===== src/rtl/key_updown_counter.sv =====
// key_updown_counter: three debounced push-buttons (up, down, clear) step a
// WIDTH-bit count that drives the LED bank directly. The count either wraps
// or saturates at its limits, with one-cycle Carry/Borrow event pulses.
// Every flop is clocked by CLK; raw keys are only ever sampled as data.

// Per-key front end: 2-flop synchroniser followed by a debouncer. 'press'
// is a combinational one-cycle strobe on the edge where the debounced state
// goes released -> pressed, so the consumer acts on that same edge.
module key_updown_counter_deb #(
  parameter int unsigned DEB_CYCLES     = 20000,
  parameter bit          KEY_ACTIVE_LOW = 1'b1
) (
  input  logic clk,
  input  logic rst_n,
  input  logic key_raw,
  output logic press
);

  // The counter never holds DEB_CYCLES itself: the edge that would reach it
  // flips the state and clears instead, so values 0..DEB_CYCLES-1 suffice.
  localparam int unsigned   CW       = (DEB_CYCLES > 1) ? $clog2(DEB_CYCLES) : 1;
  localparam logic [CW-1:0] CNT_LAST = CW'(DEB_CYCLES - 1);
  localparam logic          RELEASED = KEY_ACTIVE_LOW;

  logic          sync1;
  logic          sync2;
  logic          deb_pressed;
  logic [CW-1:0] cnt;
  logic          raw_pressed;
  logic          differs;
  logic          flip;

  assign raw_pressed = (sync2 != RELEASED);
  assign differs     = (raw_pressed != deb_pressed);
  assign flip        = differs && (cnt == CNT_LAST);
  assign press       = flip && !deb_pressed;

  // Two-flop synchroniser; reset loads the released level so a key held
  // through reset is seen as a fresh press afterwards.
  always_ff @(posedge clk or negedge rst_n) begin
    if (!rst_n) begin
      sync1 <= RELEASED;
      sync2 <= RELEASED;
    end else begin
      sync1 <= key_raw;
      sync2 <= sync1;
    end
  end

  // Debounce: count consecutive edges the synchronised key disagrees with the
  // debounced state; any agreement (a bounce) restarts the count from zero.
  always_ff @(posedge clk or negedge rst_n) begin
    if (!rst_n) begin
      deb_pressed <= 1'b0;
      cnt         <= '0;
    end else if (!differs) begin
      cnt <= '0;
    end else if (flip) begin
      deb_pressed <= ~deb_pressed;
      cnt         <= '0;
    end else begin
      cnt <= cnt + CW'(1);
    end
  end

endmodule

module key_updown_counter #(
  parameter int unsigned WIDTH          = 8,
  parameter int unsigned DEB_CYCLES     = 20000,
  parameter int unsigned INIT_VALUE     = 8'hFF,
  parameter bit          SATURATE       = 1'b0,
  parameter bit          KEY_ACTIVE_LOW = 1'b1
) (
  input  logic             CLK,
  input  logic             Reset,
  input  logic             KeyUp,
  input  logic             KeyDown,
  input  logic             KeyClr,
  output logic [WIDTH-1:0] LED,
  output logic             Carry,
  output logic             Borrow
);

  localparam logic [WIDTH-1:0] INIT_W = WIDTH'(INIT_VALUE);
  localparam logic [WIDTH-1:0] MAX_V  = '1;

  logic             up_press;
  logic             down_press;
  logic             clr_press;
  logic [WIDTH-1:0] led_next;
  logic             carry_next;
  logic             borrow_next;

  key_updown_counter_deb #(
    .DEB_CYCLES     (DEB_CYCLES),
    .KEY_ACTIVE_LOW (KEY_ACTIVE_LOW)
  ) u_deb_up (
    .clk     (CLK),
    .rst_n   (Reset),
    .key_raw (KeyUp),
    .press   (up_press)
  );

  key_updown_counter_deb #(
    .DEB_CYCLES     (DEB_CYCLES),
    .KEY_ACTIVE_LOW (KEY_ACTIVE_LOW)
  ) u_deb_down (
    .clk     (CLK),
    .rst_n   (Reset),
    .key_raw (KeyDown),
    .press   (down_press)
  );

  key_updown_counter_deb #(
    .DEB_CYCLES     (DEB_CYCLES),
    .KEY_ACTIVE_LOW (KEY_ACTIVE_LOW)
  ) u_deb_clr (
    .clk     (CLK),
    .rst_n   (Reset),
    .key_raw (KeyClr),
    .press   (clr_press)
  );

  // Next count and event pulses; clear wins, simultaneous up+down cancel,
  // and the limit cases either wrap or hold but always raise their pulse.
  always_comb begin
    led_next    = LED;
    carry_next  = 1'b0;
    borrow_next = 1'b0;
    if (clr_press) begin
      led_next = INIT_W;
    end else if (up_press && down_press) begin
      led_next = LED;
    end else if (up_press) begin
      if (LED == MAX_V) begin
        carry_next = 1'b1;
        led_next   = SATURATE ? MAX_V : '0;
      end else begin
        led_next = LED + WIDTH'(1);
      end
    end else if (down_press) begin
      if (LED == '0) begin
        borrow_next = 1'b1;
        led_next    = SATURATE ? '0 : MAX_V;
      end else begin
        led_next = LED - WIDTH'(1);
      end
    end
  end

  // Registered count and one-cycle Carry/Borrow pulses.
  always_ff @(posedge CLK or negedge Reset) begin
    if (!Reset) begin
      LED    <= INIT_W;
      Carry  <= 1'b0;
      Borrow <= 1'b0;
    end else begin
      LED    <= led_next;
      Carry  <= carry_next;
      Borrow <= borrow_next;
    end
  end

endmodule


===== config.mk =====
export PLATFORM = asap7
export DESIGN_NAME = key_updown_counter
export DESIGN_NICKNAME = d
export VERILOG_FILES = /design/src/rtl/key_updown_counter.sv
export SDC_FILE = /design/constraint.sdc
export NUM_CORES = 1
export LEC_CHECK = 0
export ABC_AREA = 1
export BUFFER_PORTS_ARGS = -buffer_cell BUFx4_ASAP7_75t_R
export CORE_MARGIN = 1.2
export CORE_UTILIZATION = 30
export CORNER = BC
export DETAILED_ROUTE_END_ITERATION = 12
export HOLD_SLACK_MARGIN = 10.0
export PLACE_DENSITY = 0.5
export SYNTH_ARGS = -nofsm -noshare
export SYNTH_HDL_FRONTEND = slang
export SYNTH_SLANG_ARGS = --single-unit

===== constraint.sdc =====
# times in ps, capacitances in fF
create_clock -name CLK -period 270 [get_ports CLK]
set_input_delay 13.5 -clock CLK [delete_from_list [all_inputs] [get_ports CLK]]
set_output_delay 13.5 -clock CLK [all_outputs]
set_load 10 [all_outputs]

# Word-level counts from Yosys, hierarchy flattened
# Index checks and enable logic that the tools add are counted.
# word_totals
ff_bits	64
latch_bits	0
ramBits	0
mem_bits_ro	0
input_bits	5
out_inout_bits	10
word_cells	71
memories	0
# op_classes
add_sub_neg	5
multipliers	0
div	0
order_cmp	0
n_eq_ne	8
n_shift	0
mux	21
n_bitwise	6
n_reduce_logical	16
# op_table
op	count
15-bit two-way mux	6
8-bit two-way mux	6
15-bit by 1-bit adder with 15-bit output, second input constant	3
15-bit == test, second input constant	3
1-bit two-way mux	9
8-bit by 1-bit adder with 8-bit output, second input constant	1
8-bit == test, second input constant	1
8-bit logical NOT	1
2-bit AND reduction	4
8-bit by 1-bit subtractor with 8-bit output, second input constant	1
1-bit logical AND	7
1-bit inverter	6
1-bit logical NOT	3
1-bit != test	3
3-bit nonzero test	1
2-bit != test, second input constant	1

# Logic depth before layout (Yosys ltp)
# Gate-level depths: netlist of run 1.
# logic_depth
ltp_word	8
depth_mapped	11
mapped_depth_nobuf	11

# Modules after synthesis
# From an unflattened synthesis of run 1, not the netlist that was laid out.
# hier_totals
cells_unflattened	457
area_unflattened_um2	62.519
# modules_own_cells
mod	n_inst	cells_per_inst	area_each_um2	seq_area_each_um2
key_updown_counter_deb	3	120	16.709	6.823
key_updown_counter	1	97	12.393	3.791

# Least setup slack after synthesis of run 1
# Ideal clock, no wire load.
# synth_path
path_type	register to register
from	reg u_deb_up.cnt[7]
to	reg LED[0]
setup_ps	15.1
arrival_ps	201.8
t_required_ps	254.9
path_slack_ps	53.1
stages_incl_launch_ff	12
path_buffers	0
period_less_slack_ps	216.9
path_cell_list	DFFASRHQNx1 > INVx1 > NOR2x1 > NAND2x1 > NOR2x1 > NAND2x2 > NOR2x2 > NAND2x1 > NAND2x2 > NAND2x2 > INVx5 > OAI21x1
# synth_between
elab_chain_cells	6
word_cells_on_any_way	10
cone_classes	eq/ne: 2; mux: 3; reduce/logical: 5
# synth_lines
item	line	text
start: declaration	28	logic [CW-1:0] cnt;
start signal: assignment	62	cnt <= cnt + CW'(1);
15-bit == test *	35	assign flip = differs && (cnt == CNT_LAST);
1-bit logical AND *	35	
1-bit logical AND *	36	assign press = flip && !deb_pressed;
8-bit two-way mux or 1-bit logical AND (tied branches)	135, 133	
8-bit two-way mux or 2-bit != test (tied branches)	-	
8-bit two-way mux or 2-bit AND reduction (tied branches)	-	
end signal: assignment	159	LED <= led_next;
end: declaration	80	output logic [WIDTH-1:0] LED,
# Every way passes the cells marked *; elsewhere a longest branch is shown, timed or not. The select of a mux whose other input is x is not followed.
# A chain may end at the register's enable or synchronous reset.

# Worst setup path in the final report of run 1
# layout_path
from	reg u_deb_up.cnt[0]
to	reg LED[2]
# Same word-level chain as after synthesis.

==> metrics.txt, run 1 <==
CTS buffer count 9; Die ar. 276 um^2; ANT nets after route 0; unrepaired setup endpoints after global routing no; status finished, final reports clean; fraction of layout cells with a size suffix above 1 0.189; setup TNS 0 ps; reg2reg end LED[2]; leading area contributor after synthesis DFFASRHQNx1; Hold Startpoint KeyClr; FMAX 4.05 GHz; synthesized instance count 460; Die Wd 16.6 um; Clock Latency Late Sink 46 ps; maxcap violations 0; Final GP Congestion 0.547; WP data arrival 288 ps; Syn Area/Cell 0.132 um^2; WP data required 311 ps; hold buffers post-CTS 18; Clk pin slew, worst setup/hold paths 15 ps; PortBufs 14; count of state elements after synthesis 64; Power per Cell Area 7960 nW/um^2; fin crit share 0.913; ant diodes 0; multi-input logic area 32.2 um^2; FF-to-FF setup slack 23 ps; total grt overflow 0; Die Ht 16.6 um; CP Max Fanout 8; Worst Hold Class input port to flip-flop; Tmin final 247 ps; R2R Path Start u_deb_up.cnt[0]; DR WL/cell 1.52 um; Synth cell types 27; number of top-level pins 15; post-synthesis sequential area ratio 0.401; Cell Area, Synth 60.5 um^2; clk buf depth 2; Fill cells 989; first-pass GRT wire length 1.73 mm; Root Driver BUFx4; skew final 2.99 ps; Finished Layout Cells 671; Slew Limit Headroom 0.451; largest net degree at the start of global routing 51; Initial Util 0.305; Worst setup SP type flip-flop; CP Buf/Inv Count 1; Slew Limit Fails 0; first drt pass iteration count 4; GRT Util Overall 0.0480; Yosys warning total 1; final setup vio count 0; WL final 1.02 mm; CTS tree built; top cells by area, synth DFFASRHQNx1, NAND2x1, NOR2x1, NAND3x1, INVx1; hpwl dp 758 um; via count 3,782; clk sink count 64; Final Hold Viols 0; crit-path max cell delay 49 ps; H-tree levels 3; vias per cell 5.64; WS Path Type flip-flop to flip-flop; DRC viols 0; post-synth top area share 0.401; CP Cell Sequence NOR2x1 > NAND3x2 > INVx1 > NAND3x1 > NOR2x1 > AOI21x1 > NAND2x2 > NAND2x1 > NAND2x1; PostCTS Resize Cnt 0; Hold Crit Depth 5; Worst Setup End Kind flip-flop; final core occ 0.355; worst r2r path cells 9; IR drop worst, VDD 2.78 mV; Initial DRC Count 78; area grow syn2layout 16.6%; Leakage 35.0 nW; CP max-delay cell DFFASRHQNx1; core area 199 um^2; Register Area 24.3 um^2; delay-heaviest family, CP simple AND/OR/NAND/NOR gates; vias in the first global route 3,690; worst slew pin tran 176 ps; post-CTS setup buffer count 0; Hold EP u_deb_clr.sync1; Final #Nets 567; Cell Rows 52; Placed Cells incl. Taps 637
## cell usage after synthesis, drive strengths merged
master     instances
INV               75
AOI21             16
AND3              31
OA21              12
OR2                3
OR3                2
AND2              16
AO21              16
BUF                7
NAND2             83
XNOR2              1
OAI21             12
NAND3             22
NOR3               6
OR4                5
AND4               3
XOR2              16
DFFASRHQN         64
TIEHI              1
NOR2              69
## flip-flops by register name, indices dropped and copies added (netlist names), 8 cells and up
name,cells
LED,8
u_deb_clr.cnt,15
u_deb_down.cnt,15
u_deb_up.cnt,15
## logic make-up after synthesis
logic type                after synthesis  synth area share
AOI/OAI and AO/OA                      56            0.0973
xor gates and xnor gates               17            0.0450
buffers and inverters                  82            0.0665
DFF                                    64             0.401
other                                   1          0.000723
and+or+nand+nor                       240             0.390
## metal layers
layer	vias to the layer above	track usage	wire, um
M2	2100	0.108	449
M4	16	0.0135	41
M1	1572	-	-
M7	-	0	0
M6	0	0	0
M3	94	0.0962	503
M5	0	0.0160	24
## placed cells by master, fill, tap and decap left out, drive strengths merged
master,count
OR3,2
AND3,31
OR4,5
XOR2,16
AND2,16
OA21,12
TIEHI,64
OAI21,12
AO21,16
XNOR2,1
BUF,50
AND4,3
OR2,3
AOI21,16
DFFASRHQN,64
NAND3,22
NOR3,6
NAND2,83
NOR2,69
INV,76
## per-stage QoR
step	setup WS, ps	hold slack (ps)	instance area, um^2	power (mW)
2_1_floorplan	53.1	-12.3	63.3	0.250
3_3_place_gp	28.8	19.8	67.3	0.262
3_5_place_dp	24.9	19.8	67.3	0.263
4_1_cts	22.0	14.6	70.6	0.571
5_1_grt	10.6	14.2	70.6	0.587
6_report	23.4	17.6	70.6	0.562
## layout make-up
type / count / area share
Multi-Input combinational cell: 313 / 0.456
Sequential cell: 64 / 0.344
Inverter: 75 / 0.0475
Tap cell: 104 / 0.0430
Timing Repair Buffer: 35 / 0.0425
Tie cell: 64 / 0.0397
Clock buffer: 15 / 0.0266
Clock inverter: 1 / 0.00103
## power breakdown
group	internal (mW)	total (mW)	switching, mW
combinational	0.0150	0.0456	0.0305
sequential	0.213	0.217	0.00406
clock	0.173	0.299	0.126
## worst max-delay path by stage
stage / from / cells past startpoint / slack [ps] / endpoint
after detailed placement: u_deb_up.cnt[0] / 9 / 25 / LED[2]
after CTS: u_deb_up.cnt[0] / 9 / 22 / LED[4]
after floorplan: u_deb_up.cnt[7] / 11 / 53 / LED[0]
after global placement: u_deb_up.cnt[0] / 9 / 29 / LED[4]
after global routing: u_deb_up.cnt[0] / 9 / 11 / LED[2]
final: u_deb_up.cnt[0] / 9 / 23 / LED[2]
## worst reg2reg max path, stage delays in order (launching register included)
cell and delay [ps]:
DFFASRHQNx1 49, NOR2x1 22, NAND3x2 25, INVx1 22, NAND3x1 24, NOR2x1 13
AOI21x1 40, NAND2x2 23, NAND2x1 17, NAND2x1 7
No activity file was read; power rests on OpenSTA's default activity.
==> inputs of run 2 (changes only) <==
ABC_AREA = not set   (was 1)
CORE_UTILIZATION = 45   (was 30)
PLACE_DENSITY = 0.69   (was 0.5)
clock period = 200 ps   (was 270 ps; I/O delays follow)
==> metrics.txt, run 2 <==
status finished, violations left (was finished, final reports clean); violated checks negative setup slack; number of top-level pins 15 (unchanged); top cells by count, synth DFFASRHQNx1, AND3x1, NAND2x1, INVx1, OR3x1 (was NAND2x1, INVx1, NOR2x1, DFFASRHQNx1, AND3x1); ys async rst share 1.00 (unchanged); skew final 4.05 ps (was 2.99 ps); Power per Cell Area 12,100 nW/um^2 (was 7960 nW/um^2); CP Cell Sequence OR4x1 > OR4x1 > OR3x2 > OR5x1 > AO21x1 > XNOR2x2 > NAND2x1 (was NOR2x1 > NAND3x2 > INVx1 > NAND3x1 > NOR2x1 > AOI21x1 > NAND2x2 > NAND2x1 > NAND2x1); Final Hold Viols 0 (unchanged); fin crit share 1.17 (was 0.913); Final GP Congestion 0.538 (was 0.547); IR drop worst, VDD 4.60 mV (was 2.78 mV); first drt pass iteration count 3 (was 4); WP data arrival 265 ps (was 288 ps); count of state elements after synthesis 64 (unchanged); WP data required 231 ps (was 311 ps); pre-CTS WS -39.1 ps (was 24.9 ps); Root Driver BUFx2 (was BUFx4); Largest regs u_deb_clr.cnt (15), u_deb_down.cnt (15), u_deb_up.cnt (15) (unchanged); Synth cell types 27 (unchanged); WS Path Type flip-flop to flip-flop (unchanged); Finished Layout Cells 555 (was 671); post-synthesis sequential area ratio 0.525 (was 0.401); CP max-delay cell DFFASRHQNx1 (unchanged); CTS buffer count 9 (unchanged); post-synth top area share 0.525 (was 0.401); FMAX 4.28 GHz (was 4.05 GHz); most frequent cell on the critical path OR4x1; area grow syn2layout 36.4% (was 16.6%); commonest non-fill, non-tap cells in the layout BUFx3, DFFASRHQNx1, TIEHIx1 (was NAND2x1, INVx1, NOR2x1); Syn Area/Cell 0.156 um^2 (was 0.132 um^2); crit-path max cell delay 53 ps (was 49 ps); count leader, synth DFFASRHQNx1 (was NAND2x1); H-tree levels 3 (unchanged); Hold Crit Depth 5 (unchanged); Clk pin slew, worst setup/hold paths 23 ps (was 15 ps); critical path depth 7 (was 9); Worst setup SP type flip-flop (unchanged); DR WL/cell 1.44 um (was 1.52 um); Slew Limit Headroom 0.455 (was 0.451); Die Wd 12.5 um (was 16.6 um); largest net degree at the start of global routing 51 (unchanged); Final #Nets 483 (was 567); hold_ws 14.8 ps (was 17.6 ps); Slew Limit Fails 0 (unchanged); ant diodes 0 (unchanged); leading area contributor after synthesis DFFASRHQNx1 (unchanged); top cells by area, synth DFFASRHQNx1, AND3x1, NAND2x1, XNOR2x2, OR3x1 (was DFFASRHQNx1, NAND2x1, NOR2x1, NAND3x1, INVx1); vias per cell 5.94 (was 5.64); maxcap violations 0 (unchanged); first-pass GRT wire length 1.35 mm (was 1.73 mm); synthesized instance count 297 (was 460); DRC viols 0 (unchanged); Placed Cells incl. Taps 507 (was 637); Clock Latency Late Sink 45 ps (was 46 ps); Cell Rows 36 (was 52); final setup vio count 27 (was 0); hpwl dp 554 um (was 758 um); clk sink count 64 (unchanged); CP Max Fanout 5 (was 8); core area 97.6 um^2 (was 199 um^2); Initial Util 0.473 (was 0.305); worst r2r path cells 7 (was 9); Yosys warning total 1 (unchanged); via count 3,296 (was 3,782); Leakage 38.3 nW (was 35.0 nW); FF-to-FF setup slack -34 ps (was 23 ps); ANT nets after route 0 (unchanged); Worst Setup End Kind flip-flop (unchanged); clk buf depth 2 (unchanged); CP Buf/Inv Count 0 (was 1); Die Ht 12.5 um (was 16.6 um); Die ar. 157 um^2 (was 276 um^2); unrepaired setup endpoints after global routing yes (was no); PortBufs 14 (unchanged); vias in the first global route 3,136 (was 3,690); fraction of layout cells with a size suffix above 1 0.383 (was 0.189); total grt overflow 0 (unchanged); WL final 797 um (was 1.02 mm); Cell Area, Synth 46.2 um^2 (was 60.5 um^2); commonest non-fill, non-tap cell in the layout BUFx3 (was NAND2x1); worst slew pin tran 174 ps (was 176 ps); GRT Util Overall 0.0672 (was 0.0480); Worst Slack Setup Final -33.6 ps (was 23.4 ps); Initial DRC Count 66 (was 78); Worst Hold Class input port to flip-flop (unchanged); Tmin final 234 ps (was 247 ps); delay-heaviest family, CP simple AND/OR/NAND/NOR gates (unchanged); Main synth FF type DFFASRHQNx1 (unchanged); CTS tree built (unchanged)
==> run 2: cells by family after synthesis <==
logic type,after synthesis,synth area share
AO/OA/AOI/OAI,19,0.0473
XOR/XNOR,21,0.0732
buffers and inverters,32,0.0347
flip-flops,64,0.525
other,1,0.000947
AND/OR/NAND/NOR,160,0.318
==> run 2: tightest hold or removal path, stage by stage <==
cell   delay [ps]
BUFx2          10
BUFx2          12
BUFx2          12
BUFx4          17
BUFx2          13
==> run 2: final timing paths <==
kind	from	end
worst max-delay path	u_deb_up.cnt[1]	LED[7]
worst min-delay path	KeyClr	u_deb_clr.sync1
worst max register to register	u_deb_up.cnt[1]	LED[7]
worst min register to register	u_deb_up.sync1	u_deb_up.sync2
max in group asynchronous	Reset	u_deb_down.cnt[3]
min in group asynchronous	Reset	LED[2]
==> run 2: layout make-up <==
| class | instances | area [um^2] |
|---|---|---|
| Sequential cell | 64 | 24.3 |
| Timing Repair Buffer | 114 | 10.0 |
| Tap cell | 72 | 2.10 |
| Multi-Input combinational cell | 200 | 20.7 |
| Inverter | 25 | 1.20 |
| Tie cell | 64 | 2.80 |
| Clock buffer | 16 | 1.91 |
| Fill cell | 517 | 34.6 |
==> run 2: repair_timing <==
| item | CTS | global route |
|---|---|---|
| hold buffers | 17 | 0 |
| setup buffers | 10 | 5 |
| setup endpoints to repair | 30 | 29 |
| pin swaps | 24 | 13 |
| gates resized for setup | 11 | 4 |
| hold endpoints to repair | 67 | 0 |
==> run 2: stage by stage <==
| step | util | setup TNS (ps) | power [mW] | area, um^2 |
|---|---|---|---|---|
| 6_report | 0.645 | -525 | 0.760 | 63.0 |
| 5_1_grt | 0.645 | -680 | 0.783 | 63.0 |
| 4_1_cts | 0.640 | -589 | 0.761 | 62.5 |
| 3_5_place_dp | 0.593 | -548 | 0.362 | 57.9 |
| 3_3_place_gp | 0.593 | -519 | 0.362 | 57.9 |
| 2_1_floorplan | - | -731 | 0.340 | 49.0 |
==> run 2: report_power, final <==
part	internal, mW	switching (mW)
clock	0.229	0.169
sequential	0.287	0.00549
combinational	0.0299	0.0407
==> run 2: per-layer routing <==
layer / vias up / routed length, um / GRT usage
M5: 0 / 15 / 0.0214
M3: 121 / 416 / 0.143
M1: 1303 / - / -
M6: 0 / 0 / 0
M2: 1860 / 306 / 0.145
M7: - / 0 / 0
M4: 12 / 59 / 0.0184
==> inputs of run 3 (changes only) <==
ABC_AREA = 1   (was not set)
PLACE_DENSITY = 0.68   (was 0.69)
==> metrics.txt, run 3 (synthesized netlist as in run 1, its figures left out) <==
crit-path max cell delay 44 ps (was 53 ps); Finished Layout Cells 715 (was 555); vias in the first global route 3,931 (was 3,136); vias per cell 5.84 (was 5.94); Initial DRC Count 73 (was 66); Largest regs u_deb_clr.cnt (15), u_deb_down.cnt (15), u_deb_up.cnt (15) (unchanged); FMAX 5.01 GHz (was 4.28 GHz); total grt overflow 0 (unchanged); DRC viols 0 (unchanged); core area 130 um^2 (was 97.6 um^2); CTS tree built (unchanged); WL M2 434 um (was 306 um); status finished, final reports clean (was finished, violations left); R2R Path Start u_deb_down.cnt[14] (was u_deb_up.cnt[1]); worst setup path start u_deb_down.cnt[14] (was u_deb_up.cnt[1]); WP data arrival 233 ps (was 265 ps); Die Ht 14.0 um (was 12.5 um); clk sink count 64 (unchanged); WP data required 233 ps (was 231 ps); DR WL/cell 1.49 um (was 1.44 um); PortBufs 14 (unchanged); DR WL M4 81 um (was 59 um); Placed Area 72.3 um^2 (was 57.9 um^2); ANT nets after route 0 (unchanged); largest net degree at the start of global routing 42 (was 51); first drt pass iteration count 2 (was 3); skew final 2.47 ps (was 4.05 ps); worst slew pin tran 146 ps (was 174 ps); Clk pin slew, worst setup/hold paths 16 ps (was 23 ps); WL final 1.06 mm (was 797 um); via count 4,174 (was 3,296); reg2reg end LED[7] (unchanged); Leakage 44.5 nW (was 38.3 nW); Clock Latency Late Sink 46 ps (was 45 ps); final setup vio count 0 (was 27); unrepaired setup endpoints after global routing yes (unchanged); Slew Limit Fails 0 (unchanged); M3 wire length 523 um (was 416 um); Slew Limit Headroom 0.545 (was 0.455); CP Cell Sequence INVx1 > NAND2x1 > NOR2x1 > NAND2x1 > NOR2x1 > NAND3x1 > AOI21x1 > BUFx6f > NAND2x2 > INVx5 > OAI21x1 (was OR4x1 > OR4x1 > OR3x2 > OR5x1 > AO21x1 > XNOR2x2 > NAND2x1); Root Driver BUFx4 (was BUFx2); H-tree levels 3 (unchanged); CP max-delay cell DFFASRHQNx1 (unchanged); area grow syn2layout 26.0% (was 36.4%); Final GP Congestion 0.542 (was 0.538); number of top-level pins 15 (unchanged); Die ar. 196 um^2 (was 157 um^2); CP Max Fanout 8 (was 5); maxcap violations 0 (unchanged); Initial Util 0.464 (was 0.473); IR drop worst, VDD 3.70 mV (was 4.60 mV); Worst Setup End Kind flip-flop (unchanged); WS Path Type flip-flop to flip-flop (unchanged); Tmin final 200 ps (was 234 ps); post-route cell area 76.3 um^2 (was 63.0 um^2); first-pass GRT wire length 1.79 mm (was 1.35 mm); Die Wd 14.0 um (was 12.5 um); clk buf depth 2 (unchanged); CTS buffer count 9 (unchanged); FF-to-FF setup slack 0.3 ps (was -34 ps); commonest non-fill, non-tap cell in the layout NAND2x1 (was BUFx3); Cell Rows 42 (was 36); setup TNS 0 ps (was -525 ps); Worst Hold Class input port to flip-flop (unchanged); crit path capture LED[7] (unchanged); hpwl dp 806 um (was 554 um); Placed Cells incl. Taps 677 (was 507); commonest non-fill, non-tap cells in the layout NAND2x1, INVx1, NOR2x1 (was BUFx3, DFFASRHQNx1, TIEHIx1); fraction of layout cells with a size suffix above 1 0.288 (was 0.383); worst r2r path cells 11 (was 7); ant diodes 0 (unchanged); Final #Nets 632 (was 483); fin crit share 0.999 (was 1.17); Power per Cell Area 9680 nW/um^2 (was 12,100 nW/um^2); GRT Util Overall 0.0710 (was 0.0672); Final Hold Viols 0 (unchanged); Worst setup SP type flip-flop (unchanged)
-- run 3: worst max-delay path: cells and delay by family, from the launching register on --
kind / cells / cell delay, ps
compound gates: 2 / 21
buf+inv: 3 / 40
simple gates: 6 / 79
flops: 1 / 44
-- run 3: repair_timing --
item,4_1_cts,5_1_grt
gates resized for setup,5,5
hold buffers,18,0
setup buffers,3,3
hold endpoints to repair,58,0
pin swaps,6,13
setup endpoints to repair,12,24
-- run 3: worst min-delay path by stage --
stage | from | endpoint | cells after the start
detailed placement | KeyDown | u_deb_down.sync1 | 1
global route | KeyDown | u_deb_down.sync1 | 5
finish | KeyDown | u_deb_down.sync1 | 5
global placement | KeyDown | u_deb_down.sync1 | 1
floorplan | Reset | LED[0] | 0
CTS | KeyDown | u_deb_down.sync1 | 5
-- run 3: metal layers --
layer,global-route usage,vias up,share of wire
M1,-,1701,-
M2,0.167,2280,0.41
M3,0.141,175,0.49
M4,0.0150,18,0.076
M5,0.0252,0,0.021
M6,0,0,0
M7,0,-,0
-- run 3: report_power, final --
group / switching (mW) / leakage (nW) / internal [mW]
Sequential: 0.00453 / 6.55 / 0.288
Clock: 0.173 / 1.39 / 0.201
Combinational: 0.0443 / 36.6 / 0.0274
Total: 0.222 / 44.5 / 0.516
-- run 3: layout make-up --
class | count | area (um^2)
Timing Repair Buffer | 100 | 8.92
Clock buffer | 13 | 1.62
Multi-Input combinational cell | 313 | 32.7
Fill cell | 722 | 54.2
Tap cell | 84 | 2.45
Inverter | 75 | 3.41
Clock inverter | 2 | 0.146
Tie cell | 64 | 2.80
Sequential cell | 64 | 24.3
-- run 3: per-stage QoR --
step	setup slack, ps	hold slack (ps)	util	total power [mW]
CTS	-0.117	12.1	0.581	0.742
global placement	1.89	16.3	0.554	0.360
global route	-6.82	11.6	0.585	0.767
floorplan	-12.1	-15.8	-	0.337
finish	0.263	14.5	0.585	0.739
detailed placement	-1.10	16.3	0.554	0.361
